## config.mk

```make
export PLATFORM = ihp-sg13g2
export DESIGN_NAME = usb_fifo_arbiter
export DESIGN_NICKNAME = d
export VERILOG_FILES = /design/src/rtl/usb_fifo_arbiter.sv
export SDC_FILE = /design/constraint.sdc
export NUM_CORES = 1
export LEC_CHECK = 0
export BUFFER_PORTS_ARGS = -buffer_cell sg13g2_buf_2
export CAP_MARGIN = 10
export CORE_ASPECT_RATIO = 0.9
export CORE_UTILIZATION = 54
export DETAILED_ROUTE_END_ITERATION = 12
export MAX_ROUTING_LAYER = Metal4
export PLACE_DENSITY_LB_ADDON = 0.3
export SYNTH_ARGS = -nofsm -noshare
export SYNTH_HDL_FRONTEND = slang
export SYNTH_SLANG_ARGS = --single-unit
```

## constraint.sdc

```tcl
create_clock -name usb_clk -period 2.2 [get_ports usb_clk]
set_input_delay 0.11 -clock usb_clk [delete_from_list [all_inputs] [get_ports usb_clk]]
set_output_delay 0.11 -clock usb_clk [all_outputs]
set_load 0.01 [all_outputs]
```

## src/rtl/usb_fifo_arbiter.sv

```systemverilog
// Synchronous 245-style USB FIFO bus controller: drives the read/write strobes and bus turnaround,
// and round-robin arbitrates host->FPGA reads against FPGA->host writes with bounded bursts.
module usb_fifo_arbiter #(
  parameter  int FIFO_BUS_WIDTH = 4,
  parameter  int MAX_BURST      = 64,
  parameter  int CNT_WIDTH      = 32,
  localparam int DW             = FIFO_BUS_WIDTH * 8
) (
  input  logic                 usb_clk,
  input  logic                 rst_glbl,
  input  logic                 usb_rxf_n,
  input  logic                 usb_txe_n,
  input  logic [DW-1:0]        usb_data_i,
  output logic [DW-1:0]        usb_data_o,
  output logic                 usb_data_oe,
  output logic                 usb_oe_n,
  output logic                 usb_rd_n,
  output logic                 usb_wr_n,
  output logic [DW-1:0]        rx_data,
  output logic                 rx_valid,
  input  logic                 rx_afull,
  input  logic [DW-1:0]        tx_data,
  input  logic                 tx_valid,
  output logic                 tx_ready,
  output logic                 busy,
  output logic [CNT_WIDTH-1:0] rx_word_cnt,
  output logic [CNT_WIDTH-1:0] tx_word_cnt
);

  localparam int            BW        = 17;
  localparam logic [BW-1:0] BURST_MAX = BW'(MAX_BURST);

  typedef enum logic [2:0] {IDLE, RD_OE, RD, WR, TURN} state_t;
  typedef enum logic {GRANT_RD, GRANT_WR} grant_t;

  state_t        state, state_nxt;
  grant_t        last_grant, last_grant_nxt;
  logic [BW-1:0] burst_cnt, burst_nxt;
  logic          out_vld, out_vld_nxt;

  logic req_rd, req_wr, rd_xfer, accept, tx_load;

  assign req_rd   = !usb_rxf_n && !rx_afull;
  assign req_wr   = !usb_txe_n && tx_valid;
  assign rd_xfer  = (state == RD) && !usb_rd_n && !usb_rxf_n;
  assign accept   = (state == WR) && !usb_wr_n && !usb_txe_n;
  // A new word may be taken when the output slot is free or is being drained this edge,
  // and only while the burst still has room for it.
  assign tx_ready = (state == WR) && (!out_vld || accept) &&
                    ((burst_cnt + BW'(out_vld)) < BURST_MAX);
  assign tx_load  = tx_valid && tx_ready;

  // NOTE: every signal written here gets a default first, so no path through the case leaves
  // it unassigned and no latch is inferred.
  always_comb begin
    state_nxt      = state;
    burst_nxt      = burst_cnt;
    out_vld_nxt    = out_vld;
    last_grant_nxt = last_grant;
    unique case (state)
      IDLE: begin
        if (req_rd && (!req_wr || last_grant == GRANT_WR)) begin
          state_nxt      = RD_OE;
          burst_nxt      = '0;
          last_grant_nxt = GRANT_RD;
        end else if (req_wr) begin
          state_nxt      = WR;
          burst_nxt      = '0;
          last_grant_nxt = GRANT_WR;
        end
      end
      RD_OE: state_nxt = RD;
      RD: begin
        burst_nxt = burst_cnt + BW'(rd_xfer);
        if (usb_rxf_n || rx_afull || burst_nxt >= BURST_MAX) state_nxt = TURN;
      end
      WR: begin
        burst_nxt   = burst_cnt + BW'(accept);
        out_vld_nxt = tx_load || (out_vld && !accept);
        if (!out_vld_nxt && (!tx_valid || usb_txe_n || burst_nxt >= BURST_MAX))
          state_nxt = TURN;
      end
      TURN:    state_nxt = IDLE;
      default: state_nxt = IDLE;
    endcase
  end

  // NOTE: state and registered outputs use non-blocking assignments so every flop samples the
  // pre-edge values regardless of statement order.
  always_ff @(posedge usb_clk) begin
    if (rst_glbl) begin
      state       <= IDLE;
      last_grant  <= GRANT_WR;
      burst_cnt   <= '0;
      out_vld     <= 1'b0;
      usb_oe_n    <= 1'b1;
      usb_rd_n    <= 1'b1;
      usb_wr_n    <= 1'b1;
      usb_data_oe <= 1'b0;
      usb_data_o  <= '0;
      rx_data     <= '0;
      rx_valid    <= 1'b0;
      busy        <= 1'b0;
      rx_word_cnt <= '0;
      tx_word_cnt <= '0;
    end else begin
      state       <= state_nxt;
      last_grant  <= last_grant_nxt;
      burst_cnt   <= burst_nxt;
      out_vld     <= out_vld_nxt;
      // Strobes are decoded from the next state so TURN always separates driving directions.
      usb_oe_n    <= !(state_nxt == RD_OE || state_nxt == RD);
      usb_rd_n    <= !(state_nxt == RD);
      usb_data_oe <= (state_nxt == WR);
      usb_wr_n    <= !out_vld_nxt;
      busy        <= (state_nxt != IDLE);
      rx_valid    <= rd_xfer;
      if (tx_load) usb_data_o <= tx_data;
      if (rd_xfer) begin
        rx_data     <= usb_data_i;
        rx_word_cnt <= rx_word_cnt + CNT_WIDTH'(1);
      end
      if (accept) tx_word_cnt <= tx_word_cnt + CNT_WIDTH'(1);
    end
  end

endmodule

```

# Word-level counts from Yosys, hierarchy flattened

Index checks and enable logic that the tools add are counted.

Bits in latches: 0
Memories: 0
RAM bits: 0
Logic and storage cells: 79
Flip-flop bits (word level): 156
Bits of input ports: 70
Memory bits (read-only): 0

Muxes and demuxes: 11
Bitwise logic cells: 0
Shift-type cells: 0
$mul: 0
Add/sub/neg operators: 5
Magnitude comparators: 3
Divide/modulo/power cells: 0
Eq/ne operators: 7
Reduce and logical (&&, ||, !) cells: 39

Operator list:

| cell                                                  | count |
|---|---|
| adder 32 x 1 -> 32 bit (second input constant)        | 2 |
| adder 17 x 1 -> 17 bit                                | 3 |
| one-hot mux 17 bit (3 select lines)                   | 1 |
| >= comparator 17 x 7 -> 1 bit (second input constant) | 2 |
| 2-to-1 mux 17 bit                                     | 2 |
| < comparator 17 x 7 -> 1 bit (second input constant)  | 1 |
| logical NOT 1 bit                                     | 13 |
| == test 3 x 2 -> 1 bit (second input constant)        | 4 |
| logical AND 1 bit                                     | 12 |
| 2-to-1 mux 3 bit                                      | 4 |
| one-hot mux 3 bit (4 select lines)                    | 1 |
| logical OR 1 bit                                      | 8 |
| == test 3 x 1 -> 1 bit (second input constant)        | 2 |
| nonzero test 3 bit                                    | 2 |
| AND reduction 2 bit                                   | 2 |
| logical NOT 3 bit                                     | 1 |
| 2-to-1 mux 1 bit                                      | 3 |
| != test 3 bit (second input constant)                 | 1 |
| nonzero test 2 bit                                    | 1 |

# Depth between registers and ports, before layout

Gate-level depths: netlist (run 1).

Depth in word-level cells: 15
Mapped depth: 11
Depth with buffers taken out: 7

# Worst setup path before layout (run 1)

OpenSTA, ideal clock, no wires.

Path type: reg2reg
Start point: register state[2]
End point: register rx_word_cnt[31]
Period minus slack after synthesis: 1702 ps
Arrival time: 1578 ps
Path buffers: 3
Setup slack: 498 ps
Data required time: 2076 ps
Stages on the path, launching flop included: 11
Cells stage by stage: dfrbpq_1 buf_16 nor4_2 nand4_1 buf_4 nor4_2 and4_1 buf_2 nand4_1 or3_1 a21oi_2

Longest elaborated chain between the ends: 3

Ends and longest elaborated chain:

| what                           | line | RTL |
|---|---|---|
| start: declaration             | 36   | `state_t state, state_nxt;` |
| start signal: assignment       | 107  | `state <= state_nxt;` |
| == test 3 x 2 -> 1 bit         | 45   | `assign rd_xfer = (state == RD) && !usb_rd_n && !usb_rxf_n;` |
| logical AND 1 bit (2 in a row) | 45   |  |
| end signal: assignment         | 121  | `rx_word_cnt <= rx_word_cnt + CNT_WIDTH'(1);` |
| end: declaration               | 26   | `output logic [CNT_WIDTH-1:0] rx_word_cnt,` |

Every way passes these cells.
A chain may end at the register's enable or synchronous reset.

# Final worst setup path (run 1)

Start point: register burst_cnt[7]
End point: register usb_data_o[2]

Longest elaborated chain between the ends: 4

Ends and longest elaborated chain:

| what                         | line | RTL |
|---|---|---|
| start: declaration           | 38   | `logic [BW-1:0] burst_cnt, burst_nxt;` |
| start signal: assignment     | 109  | `burst_cnt <= burst_nxt;` |
| adder 17 x 1 -> 17 bit       | 50   | `((burst_cnt + BW'(out_vld)) < BURST_MAX);` |
| < comparator 17 x 7 -> 1 bit | 50   |  |
| logical AND 1 bit            | 49   | `assign tx_ready = (state == WR) && (!out_vld \|\| accept) &&` |
| logical AND 1 bit            | 51   | `assign tx_load = tx_valid && tx_ready;` |
| end signal: assignment       | 118  | `if (tx_load) usb_data_o <= tx_data;` |
| end: declaration             | 14   | `output logic [DW-1:0] usb_data_o,` |

Every way passes these cells.

==> summary.md, run 1 <==
| Metric | Value |
|---|---|
| Cell Area, Placed | `0.01707 mm2` |
| Maximum clock skew at final layout | `around 6 ps` |
| CTS tree | `built` |
| DIE AREA | `0.03889 mm2` |
| Sw Pwr | `between 0.001 and 0.0015 W` |
| Via/cell ratio | `roughly 5.5` |
| F_max | `~500 MHz` |
| Clock share of power | `between 40% and 50%` |
| Remaining DRCs | `0` |
| Slew @ Worst Pin | `roughly 470 ps` |
| CP max stage cell | `and2_1` |
| Die Span X | `a little over 200 um` |
| Maximum buffer depth of the clock tree | `3` |
| Post-synth cell types | `32` |
| # fillers | `around 1100` |
| Final hold violation count | `0` |
| Area growth, synth to finish | `38.41%` |
| Clock-pin slew on the worst setup and hold paths | `20 ps` |
| Crit Path Max Fanout | `8` |
| Crit. End Element | `flip-flop` |
| Setup slack after layout | `around 200 ps` |
| Failing checks | `max-fanout violations` |
| Cell breakdown of the critical path | `nand3_1 > nor4_1 > mux2_1 > nor4_1 > and2_1 > buf_1 > nand2_1 > a21oi_1` |
| Worst setup SP type | `flip-flop` |
| Initial antenna violation count | `0` |
| Final Cell Area | `0.01966 mm2` |
| Final ANT Viol Nets | `0` |
| Cell type with the largest total area after synthesis | `dfrbpq_1` |
| Global-route wire length before repair | `52.70 mm` |
| Detail Placement HPWL | `23.42 mm` |
| Peak VDD IR | `between 15000 and 20000 uV` |
| Max-fanout violation count | `1` |
| Core footprint | `0.02576 mm2` |
| H-tree depth | `5` |
| Seq/Total Area, Yosys | `between 50% and 60%` |
| RSZ-0062 raised after global routing | `false` |
| Die H | `about 190 um` |
| Comb power frac | `under 10%` |
| CP max stage delay | `280 ps` |
| Cells after synthesis | `864` |
| Crit share post-route | `about nine tenths` |
| Min-delay worst type | `in -> reg` |
| Crit Path Category | `reg -> reg` |
| Root buffer cell | `buf_8` |
| TNS Setup | `0 ps` |
| Sw frac | `between 10% and 20%` |
| Metal3 routed WL | `13.52 mm` |
| Pleak | `between 500 and 600 nW` |
| WP buf/inv | `1` |
| Max-slew violations | `0` |
| Largest net degree at the start of global routing | `17` |
| Tmin final | `around 2000 ps` |
| Grt ovf | `0` |
| Mapped cell area | `~0.014 mm2` |
| Metal4 WL | `~1.2 mm` |
| Gp weighted congestion | `0.7448` |
| Synth top area share | `a little over half` |
| Number of buffers added on ports | `a little over 200` |
| Final setup vio count | `0` |
| Via count | `approximately 7400` |
| Rows | `40` |
| Starting DRT DRC Count | `467` |
| Top cells by count, synth | `nand2_1 (169), dfrbpq_1 (156), a21oi_1 (94)` |
| Synth Warn # | `1` |
| Slew margin rel. | `between 80% and 90%` |
| Synth area leaders | `dfrbpq_1 (54%), nand2_1 (8.6%), a21oi_1 (6.0%), nor2_1 (4.7%), xor2_1 (3.7%)` |
| Int Pwr | `0.006181 W` |
| Total routed wirelength | `33.57 mm` |
| 1st-pass router iterations | `5` |
| TritonCTS Buffers | `slightly below 50` |
| Fin nets | `1403` |
| Ports | `between 200 and 250` |
| Crit-path most repeated cell | `nor4_1` |
| DR WL/cell | `~25 um` |
| Diodes inserted | `0` |
| Seq pwr share | `between 50 and 60%` |
| Max Cap Violations | `0` |
| Pwr dens | `372.5 mW/mm2` |
| Metal2 WL | `about 19 mm` |
| Top cell family by delay on the critical path | `simple AND/OR/NAND/NOR gates` |
| Synth Flop Type | `dfrbpq_1` |
| Vias in the first global route | `7595` |
| Critical Path RT | `2430 ps` |
| Hold Slack | `around 110 ps` |
| Syn Area/Cell | `around 16 um2` |
| Crit path DAT | `~2200 ps` |
| Share of layout cells above drive strength 1 | `between 10% and 20%` |
| #FFs+latches synth | `roughly 160` |
| Worst-Skew Late Latency | `~370 ps` |
| CTS resizes | `0` |
| Initial Util | `a little under three fifths` |
| Total global-route track usage | `around 16%` |
| Top-count cell post-synth | `nand2_1` |
| Setup WS pre-CTS | `approximately 320 ps` |
| Tap Count | `0` |
| Status | `finished, violations left` |
| Final core utilization | `76.29%` |
| Clk sink count | `between 150 and 200` |
## routing by layer
layer   vias up  GRT usage, %  share of wire [%]
Metal2     3394         30.59                 56
Metal1     3798             -                  -
Metal5        -             -                  0
Metal4        0        0.3053                3.7
Metal3      198         16.94                 40
## repair_timing
action	4_1_cts	5_1_grt
setup buffers	0	0
hold endpoints to repair	64	0
hold buffers	65	0
## layout by cell type, fill, tap and decap left out, types with 21 or more instances in the layout
| cell | instances |
|---|---|
| tiehi | 156 |
| xnor2_1 | 34 |
| nor2_1 | 92 |
| dfrbpq_1 | 156 |
| o21ai_1 | 21 |
| buf_1 | 57 |
| buf_8 | 33 |
| nand2_1 | 169 |
| nand3_1 | 39 |
| a21oi_1 | 94 |
| dlygate4sd3_1 | 65 |
| buf_2 | 208 |
| xor2_1 | 36 |
## through the flow
stage / total power (W) / instances
floorplan: 0.004058 / 1019
detailed placement: 0.004162 / 1217
global route: 0.007519 / 1335
finish: 0.007322 / 1335
CTS: 0.007330 / 1335
global placement: 0.004160 / 1217
## worst paths after layout
path	start	to	slack (ps)	cells past startpoint
worst max-delay path	burst_cnt[7]	usb_data_o[2]	200	8
worst min-delay path	usb_txe_n	busy	110	4
worst max register to register	burst_cnt[7]	usb_data_o[2]	200	8
worst min register to register	rx_data[12]	rx_data[12]	300	2
## worst min-delay path: stages
cell	delay, ps
buf_2	70
nor2b_1	80
nor3_1	120
nor2_1	50
## kinds of logic (layout without fill, tap and decap cells)
| kind of cell | after synthesis | in the layout | synth area share, % |
|---|---|---|---|
| AO/OA/AOI/OAI | 129 | 129 | 8.546 |
| XOR/XNOR | 70 | 70 | 7.155 |
| buffers and inverters | 77 | 393 | 4.318 |
| flip-flops | 156 | 156 | 53.81 |
| multiplexers | 7 | 7 | 0.8944 |
| other | 1 | 156 | 0.05111 |
| AND/OR/NAND/NOR | 424 | 424 | 25.22 |
## final cells by class
type / count / area, um2 / share of cell area (%)
tie cells: 156 / 1132 / 5.760
multi-input cells: 630 / 5939 / 30.21
flip-flops and latches: 156 / 7642 / 38.88
clock inverters: 4 / 21.77 / 0.1108
repair buffers: 330 / 3362 / 17.11
inverters: 10 / 54.43 / 0.2769
clock buffers: 49 / 1504 / 7.653
## power groups by stage
stage	registers (W)	clock network [W]	logic (W)
floorplan	0.00392	0	0.000139
global placement	0.00392	0	0.000241
detailed placement	0.00392	0	0.000242
CTS	0.00389	0.00313	0.000316
global route	0.00389	0.00327	0.000363
finish	0.00389	0.00310	0.000332
## flip-flops by register name, summed over array words and instances (netlist names)
signal and cells:
usb_data_o 32, burst_cnt 17, usb_wr_n 1, tx_word_cnt 32, busy 1, usb_oe_n 1, out_vld 1, rx_data 32
rx_valid 1, last_grant 1, usb_data_oe 1, usb_rd_n 1, rx_word_cnt 32, state 3
(Power assumes the default switching activity.)
==> inputs of run 2 (changes only) <==
--- a/config.mk
+++ b/config.mk
@@ -7,7 +7,7 @@
 export LEC_CHECK = 0
 export BUFFER_PORTS_ARGS = -buffer_cell sg13g2_buf_2
 export CAP_MARGIN = 10
-export CORE_ASPECT_RATIO = 0.9
+export CORE_ASPECT_RATIO = 1.2
 export CORE_UTILIZATION = 54
 export DETAILED_ROUTE_END_ITERATION = 12
 export MAX_ROUTING_LAYER = Metal4
==> run 2 against run 1 <==
Compared with the run above: the run still ends with max-fanout violations unresolved; critical endpoint is now usb_data_o[1]; power is 0.46% higher; clock power up 1%; setup slack improved by 2.1 ps; wire length rose by 3.4%; design area increased by 0.14%; highest routed layer unchanged; via count increased by 3.1%; clock skew up 2.8 ps; critical path depth unchanged.
==> summary.md, run 2 (synthesis results as in run 1) <==
| Metric | Value |
|---|---|
| Status | `finished, violations left (unchanged)` |
| Failing checks | `max-fanout violations (unchanged)` |
| Core footprint | `0.02562 mm2 (was 0.02576 mm2)` |
| 1st-pass router iterations | `5 (unchanged)` |
| Root buffer cell | `buf_8 (unchanged)` |
| Via/cell ratio | `5.704 (was 5.536)` |
| Crit share post-route | `90.69% (was 90.79%)` |
| Final core utilization | `76.82% (was 76.29%)` |
| Tmin final | `1995 ps (was 1997 ps)` |
| Placed insts | `1216 (was 1217)` |
| Initial Util | `55.42% (was 55.12%)` |
| Vias in the first global route | `7520 (was 7595)` |
| F_max | `501.2 MHz (was 500.7 MHz)` |
| Pleak | `525.5 nW (was 524.3 nW)` |
| Fin nets | `1404 (was 1403)` |
| Commonest cells after routing, fill and taps aside | `buf_2 (208), nand2_1 (169), dfrbpq_1 (156), tiehi (156), a21oi_1 (94) (unchanged)` |
| Max Cap Violations | `0 (unchanged)` |
| Starting DRT DRC Count | `622 (was 467)` |
| Share of layout cells above drive strength 1 | `19.54% (was 19.48%)` |
| Global-route wire length before repair | `53.24 mm (was 52.70 mm)` |
| Worst-Skew Late Latency | `370 ps (about the same)` |
| Cell Area, Placed | `0.01706 mm2 (was 0.01707 mm2)` |
| Maximum buffer depth of the clock tree | `3 (unchanged)` |
| Largest net degree at the start of global routing | `17 (unchanged)` |
| Final ANT Viol Nets | `0 (unchanged)` |
| Total global-route track usage | `16.62% (was 16.03%)` |
| Detail Placement HPWL | `23.01 mm (was 23.42 mm)` |
| Remaining DRCs | `0 (unchanged)` |
| Gp weighted congestion | `0.6652 (was 0.7448)` |
| Min-delay worst type | `in -> reg (unchanged)` |
| Pwr dens | `373.7 mW/mm2 (was 372.5 mW/mm2)` |
| Peak VDD IR | `7589 uV (was 16480 uV)` |
| Multi-input gate area | `0.005940 mm2 (was 0.005939 mm2)` |
| CTS tree | `built (unchanged)` |
| Die H | `212.6 um (was 188.8 um)` |
| H-tree depth | `5 (unchanged)` |
| Via count | `7621 (was 7390)` |
| Area growth, synth to finish | `38.60% (was 38.41%)` |
| TritonCTS Buffers | `49 (unchanged)` |
| Rows | `46 (was 40)` |
| Worst setup SP type | `flip-flop (unchanged)` |
| Register area | `0.007642 mm2 (unchanged)` |
| DIE AREA | `0.03892 mm2 (was 0.03889 mm2)` |
| Cell breakdown of the critical path | `nand3_1 > nor4_1 > mux2_1 > nor4_1 > and2_2 > buf_1 > nand2_1 > a21oi_1 (was nand3_1 > nor4_1 > mux2_1 > nor4_1 > and2_1 > buf_1 > nand2_1 > a21oi_1)` |
| Crit-path most repeated cell | `nor4_1 (unchanged)` |
| DR WL/cell | `25.97 um (was 25.14 um)` |
| Ports | `205 (unchanged)` |
| Final setup vio count | `0 (unchanged)` |
| Final Cell Area | `0.01968 mm2 (was 0.01966 mm2)` |
| Slew margin rel. | `82.04% (was 81.15%)` |
| Grt ovf | `0 (unchanged)` |
| Crit Path Category | `reg -> reg (unchanged)` |
| TNS Setup | `0 ps (unchanged)` |
| # fillers | `1007 (was 1082)` |
| CP max stage delay | `300 ps (was 280 ps)` |
| Crit Path Max Fanout | `8 (unchanged)` |
| Tap Count | `0 (unchanged)` |
| Die Span X | `183.0 um (was 205.9 um)` |
| Max-fanout violation count | `1 (unchanged)` |
| Reg2Reg Depth | `8 (unchanged)` |
| Max-slew violations | `0 (unchanged)` |
| Clk sink count | `156 (unchanged)` |
| Diodes inserted | `0 (unchanged)` |
| Critical Path RT | `2420 ps (was 2430 ps)` |
| Commonest non-fill, non-tap cell in the layout | `buf_2 (unchanged)` |
| Crit. End Element | `flip-flop (unchanged)` |
| CP max stage cell | `nor4_1 (was and2_1)` |
| Total routed wirelength | `34.70 mm (was 33.57 mm)` |
| Initial antenna violation count | `0 (unchanged)` |
| Final hold violation count | `0 (unchanged)` |
| RSZ-0062 raised after global routing | `false (unchanged)` |
| Maximum clock skew at final layout | `9.026 ps (was 6.183 ps)` |
| Worst Hold Path Cells | `4 (unchanged)` |
| Slew @ Worst Pin | `450.4 ps (was 472.6 ps)` |
| Crit path DAT | `2210 ps (was 2230 ps)` |
| Number of buffers added on ports | `204 (unchanged)` |
| Final Non-Filler Cells | `1336 (was 1335)` |
| Clock-pin slew on the worst setup and hold paths | `30 ps (was 20 ps)` |
-- run 2: changes by cell type in the layout (fill, tap and decap cells not counted), sizes merged --
cell,previous run,this run
buf,314,313
dlygate4sd3,65,67
-- run 2: where the power goes --
part | internal, W | switching, W
registers | 0.00387 | 0.0000156
clock network | 0.00216 | 0.000977
logic | 0.000148 | 0.000183
-- run 2: layout make-up --
cell class | count | share of cell area (%)
multi-input cells | 630 | 30.18
clock buffers | 49 | 7.642
repair buffers | 331 | 17.21
clock inverters | 4 | 0.1106
flip-flops and latches | 156 | 38.83
tie cells | 156 | 5.752
inverters | 10 | 0.2765
-- run 2: final timing paths --
path	end	slack, ps	start
min	busy	120	usb_txe_n
max	usb_data_o[1]	200	burst_cnt[3]
max reg2reg	usb_data_o[1]	200	burst_cnt[3]
min reg2reg	usb_data_o[23]	290	usb_data_o[23]
-- run 2: metrics by stage --
step	worst slack, ps	power (W)	hold WS (ps)
4_1_cts	214.9	0.007339	97.82
3_3_place_gp	373.7	0.004156	278.7
5_1_grt	3.944	0.007558	110.5
3_5_place_dp	295.3	0.004159	284.6
2_1_floorplan	497.5	0.004058	215.8
6_report	204.7	0.007356	115.1
-- run 2: layer usage --
layer,track usage [%],vias to the layer above,wire (um),share of wire [%]
Metal5,-,-,0,0
Metal4,0.9803,0,2491,7.2
Metal3,15.44,360,13070,38
Metal2,33.79,3475,19140,55
Metal1,-,3786,-,-
-- run 2: what timing repair did --
action	CTS	global route
gates resized for setup	0	1
setup buffers	0	0
setup endpoints to repair	0	13
hold buffers	67	0
endpoints found under the hold margin	64	0
-- run 2: critical path: cells and delay by family, from the launching register on --
family	cells	cell delay (ps)
AOI/OAI and AO/OA	1	150
buffers and inverters	1	200
DFF	1	230
muxes	1	240
and+or+nand+nor	5	1030
==> inputs of run 3 (changes only) <==
--- a/config.mk
+++ b/config.mk
@@ -12,6 +12,7 @@
 export DETAILED_ROUTE_END_ITERATION = 12
 export MAX_ROUTING_LAYER = Metal4
 export PLACE_DENSITY_LB_ADDON = 0.3
+export RECOVER_POWER = 25
 export SYNTH_ARGS = -nofsm -noshare
 export SYNTH_HDL_FRONTEND = slang
 export SYNTH_SLANG_ARGS = --single-unit
==> run 3 against run 2 <==
Compared with the run above: the flow still finishes with violations (max-fanout violations); power hardly changed; count of clock-buffer cells in the layout stayed put; design area is 0.65% lower; maximum frequency is 0.42% higher; final cell count stayed put; worst hold slack worse by 3.0 ps; clock skew is 0.83 ps higher; first-iteration DRC count is 2.4% higher; clock power hardly changed; non-clock buffer count stayed put; flip-flop and latch count stayed put; global-route usage stayed put; critical path type unchanged; largest cell class unchanged; highest routed layer unchanged.
==> summary.md, run 3 (synthesis results as in run 1) <==
| Metric | Value |
|---|---|
| Initial Util | `55.42% (unchanged)` |
| Clock-pin slew on the worst setup and hold paths | `30 ps (about the same)` |
| Critical Path RT | `2420 ps (about the same)` |
| Crit Path Max Fanout | `8 (unchanged)` |
| Fin nets | `1404 (unchanged)` |
| Via count | `7640 (was 7621)` |
| Min-delay worst type | `in -> reg (unchanged)` |
| Core footprint | `0.02562 mm2 (unchanged)` |
| Number of buffers added on ports | `204 (unchanged)` |
| Diodes inserted | `0 (unchanged)` |
| Post-CTS setup buffer count | `0 (unchanged)` |
| Max-slew violations | `0 (unchanged)` |
| Area growth, synth to finish | `37.69% (was 38.60%)` |
| Share of layout cells above drive strength 1 | `14.22% (was 19.54%)` |
| TritonCTS Buffers | `49 (unchanged)` |
| F_max | `503.3 MHz (was 501.2 MHz)` |
| Pwr dens | `376.3 mW/mm2 (was 373.7 mW/mm2)` |
| Ports | `205 (unchanged)` |
| 1st-pass router iterations | `5 (unchanged)` |
| Clk sink count | `156 (unchanged)` |
| Pleak | `522.0 nW (was 525.5 nW)` |
| Max-fanout violation count | `1 (unchanged)` |
| Total global-route track usage | `16.62% (unchanged)` |
| Final ANT Viol Nets | `0 (unchanged)` |
| TNS Setup | `0 ps (unchanged)` |
| Status | `finished, violations left (unchanged)` |
| Placed insts | `1216 (unchanged)` |
| Max Cap Violations | `0 (unchanged)` |
| Worst setup SP type | `flip-flop (unchanged)` |
| Hold Slack | `112.1 ps (was 115.1 ps)` |
| Grt ovf | `0 (unchanged)` |
| Gp weighted congestion | `0.6652 (unchanged)` |
| # fillers | `1052 (was 1007)` |
| Commonest non-fill, non-tap cell in the layout | `nand2_1 (was buf_2)` |
| Final Non-Filler Cells | `1336 (unchanged)` |
| Slew margin rel. | `82.99% (was 82.04%)` |
| Worst-Skew Late Latency | `370 ps (about the same)` |
| Root buffer cell | `buf_8 (unchanged)` |
| Crit path DAT | `2210 ps (about the same)` |
| Vias in the first global route | `7520 (unchanged)` |
| Detail Placement HPWL | `23.01 mm (unchanged)` |
| H-tree depth | `5 (unchanged)` |
| Crit share post-route | `90.31% (was 90.69%)` |
| Total routed wirelength | `34.63 mm (was 34.70 mm)` |
| Peak VDD IR | `7604 uV (was 7589 uV)` |
| Failing checks | `max-fanout violations (unchanged)` |
| Setup slack after layout | `213.1 ps (was 204.7 ps)` |
| Tap Count | `0 (unchanged)` |
| Setup WS pre-CTS | `295.3 ps (unchanged)` |
| Remaining DRCs | `0 (unchanged)` |
| CTS tree | `built (unchanged)` |
| Die Span X | `183.0 um (unchanged)` |
| Rows | `46 (unchanged)` |
| Cell Area, Placed | `0.01706 mm2 (unchanged)` |
| Final setup vio count | `0 (unchanged)` |
| Final Cell Area | `0.01955 mm2 (was 0.01968 mm2)` |
| DR WL/cell | `25.92 um (was 25.97 um)` |
| Global-route wire length before repair | `53.24 mm (unchanged)` |
| Starting DRT DRC Count | `637 (was 622)` |
| DIE AREA | `0.03892 mm2 (unchanged)` |
| Largest net degree at the start of global routing | `17 (unchanged)` |
| Die H | `212.6 um (unchanged)` |
| Maximum buffer depth of the clock tree | `3 (unchanged)` |
| Tmin final | `1987 ps (was 1995 ps)` |
| Crit Path Category | `reg -> reg (unchanged)` |
| Initial antenna violation count | `0 (unchanged)` |
| Maximum clock skew at final layout | `9.855 ps (was 9.026 ps)` |
| Crit. End Element | `flip-flop (unchanged)` |
| Final hold violation count | `0 (unchanged)` |
| Commonest cells after routing, fill and taps aside | `nand2_1 (169), dfrbpq_1 (156), tiehi (156), buf_2 (137), buf_1 (127) (was buf_2 (208), nand2_1 (169), dfrbpq_1 (156), tiehi (156), a21oi_1 (94))` |
| RSZ-0062 raised after global routing | `false (unchanged)` |
| Slew @ Worst Pin | `426.5 ps (was 450.4 ps)` |
| Via/cell ratio | `5.719 (was 5.704)` |
[run 3: final cells by class]
class                           count  area, um2  share of cell area [%]
Inverter                           10      54.43                  0.2784
Timing Repair Buffer              331       3259                   16.67
Tie cell                          156       1132                   5.790
Sequential cell                   156       7642                   39.08
Clock buffer                       49       1504                   7.692
Multi-Input combinational cell    630       5940                   30.38
Clock inverter                      4      21.77                  0.1113
[run 3: per-stage QoR]
stage / power (W) / utilization, %
floorplan: 0.004058 / -
global placement: 0.004156 / 66.58
detailed placement: 0.004159 / 66.58
CTS: 0.007339 / 76.81
global route: 0.007554 / 76.31
finish: 0.007358 / 76.31
[run 3: final timing paths]
| check | start | end | slack (ps) | cells past startpoint |
|---|---|---|---|---|
| setup reg to reg | burst_cnt[3] | usb_data_o[1] | 210 | 8 |
| hold reg to reg | usb_data_o[23] | usb_data_o[23] | 290 | 2 |
| hold / removal | usb_txe_n | busy | 110 | 4 |
| setup / recovery | burst_cnt[3] | usb_data_o[1] | 210 | 8 |
[run 3: power breakdown]
| part | total, W | internal [W] | switching [W] |
|---|---|---|---|
| combinational | 0.000326 | 0.000144 | 0.000182 |
| clock | 0.00314 | 0.00216 | 0.000983 |
| sequential | 0.00389 | 0.00387 | 0.0000155 |
| total | 0.00736 | 0.00618 | 0.00118 |
[run 3: routing by layer]
| layer | global-route usage (%) | wire, um | up-vias |
|---|---|---|---|
| Metal5 | - | 0 | - |
| Metal3 | 15.44 | 13090 | 364 |
| Metal1 | - | - | 3789 |
| Metal4 | 0.9803 | 2504 | 0 |
| Metal2 | 33.79 | 19040 | 3487 |
[run 3: what timing repair did]
action,in CTS,in global routing
gates resized for setup,0,1
hold buffers,67,0
endpoints found under the hold margin,64,0
endpoints found under the setup margin,0,13
[run 3: worst max-delay path, cell delays in order (launching register included)]
cell	delay [ps]
dfrbpq_1	230
nand3_1	220
nor4_1	290
mux2_1	240
nor4_1	180
and2_2	240
buf_1	200
nand2_1	90
a21oi_1	150
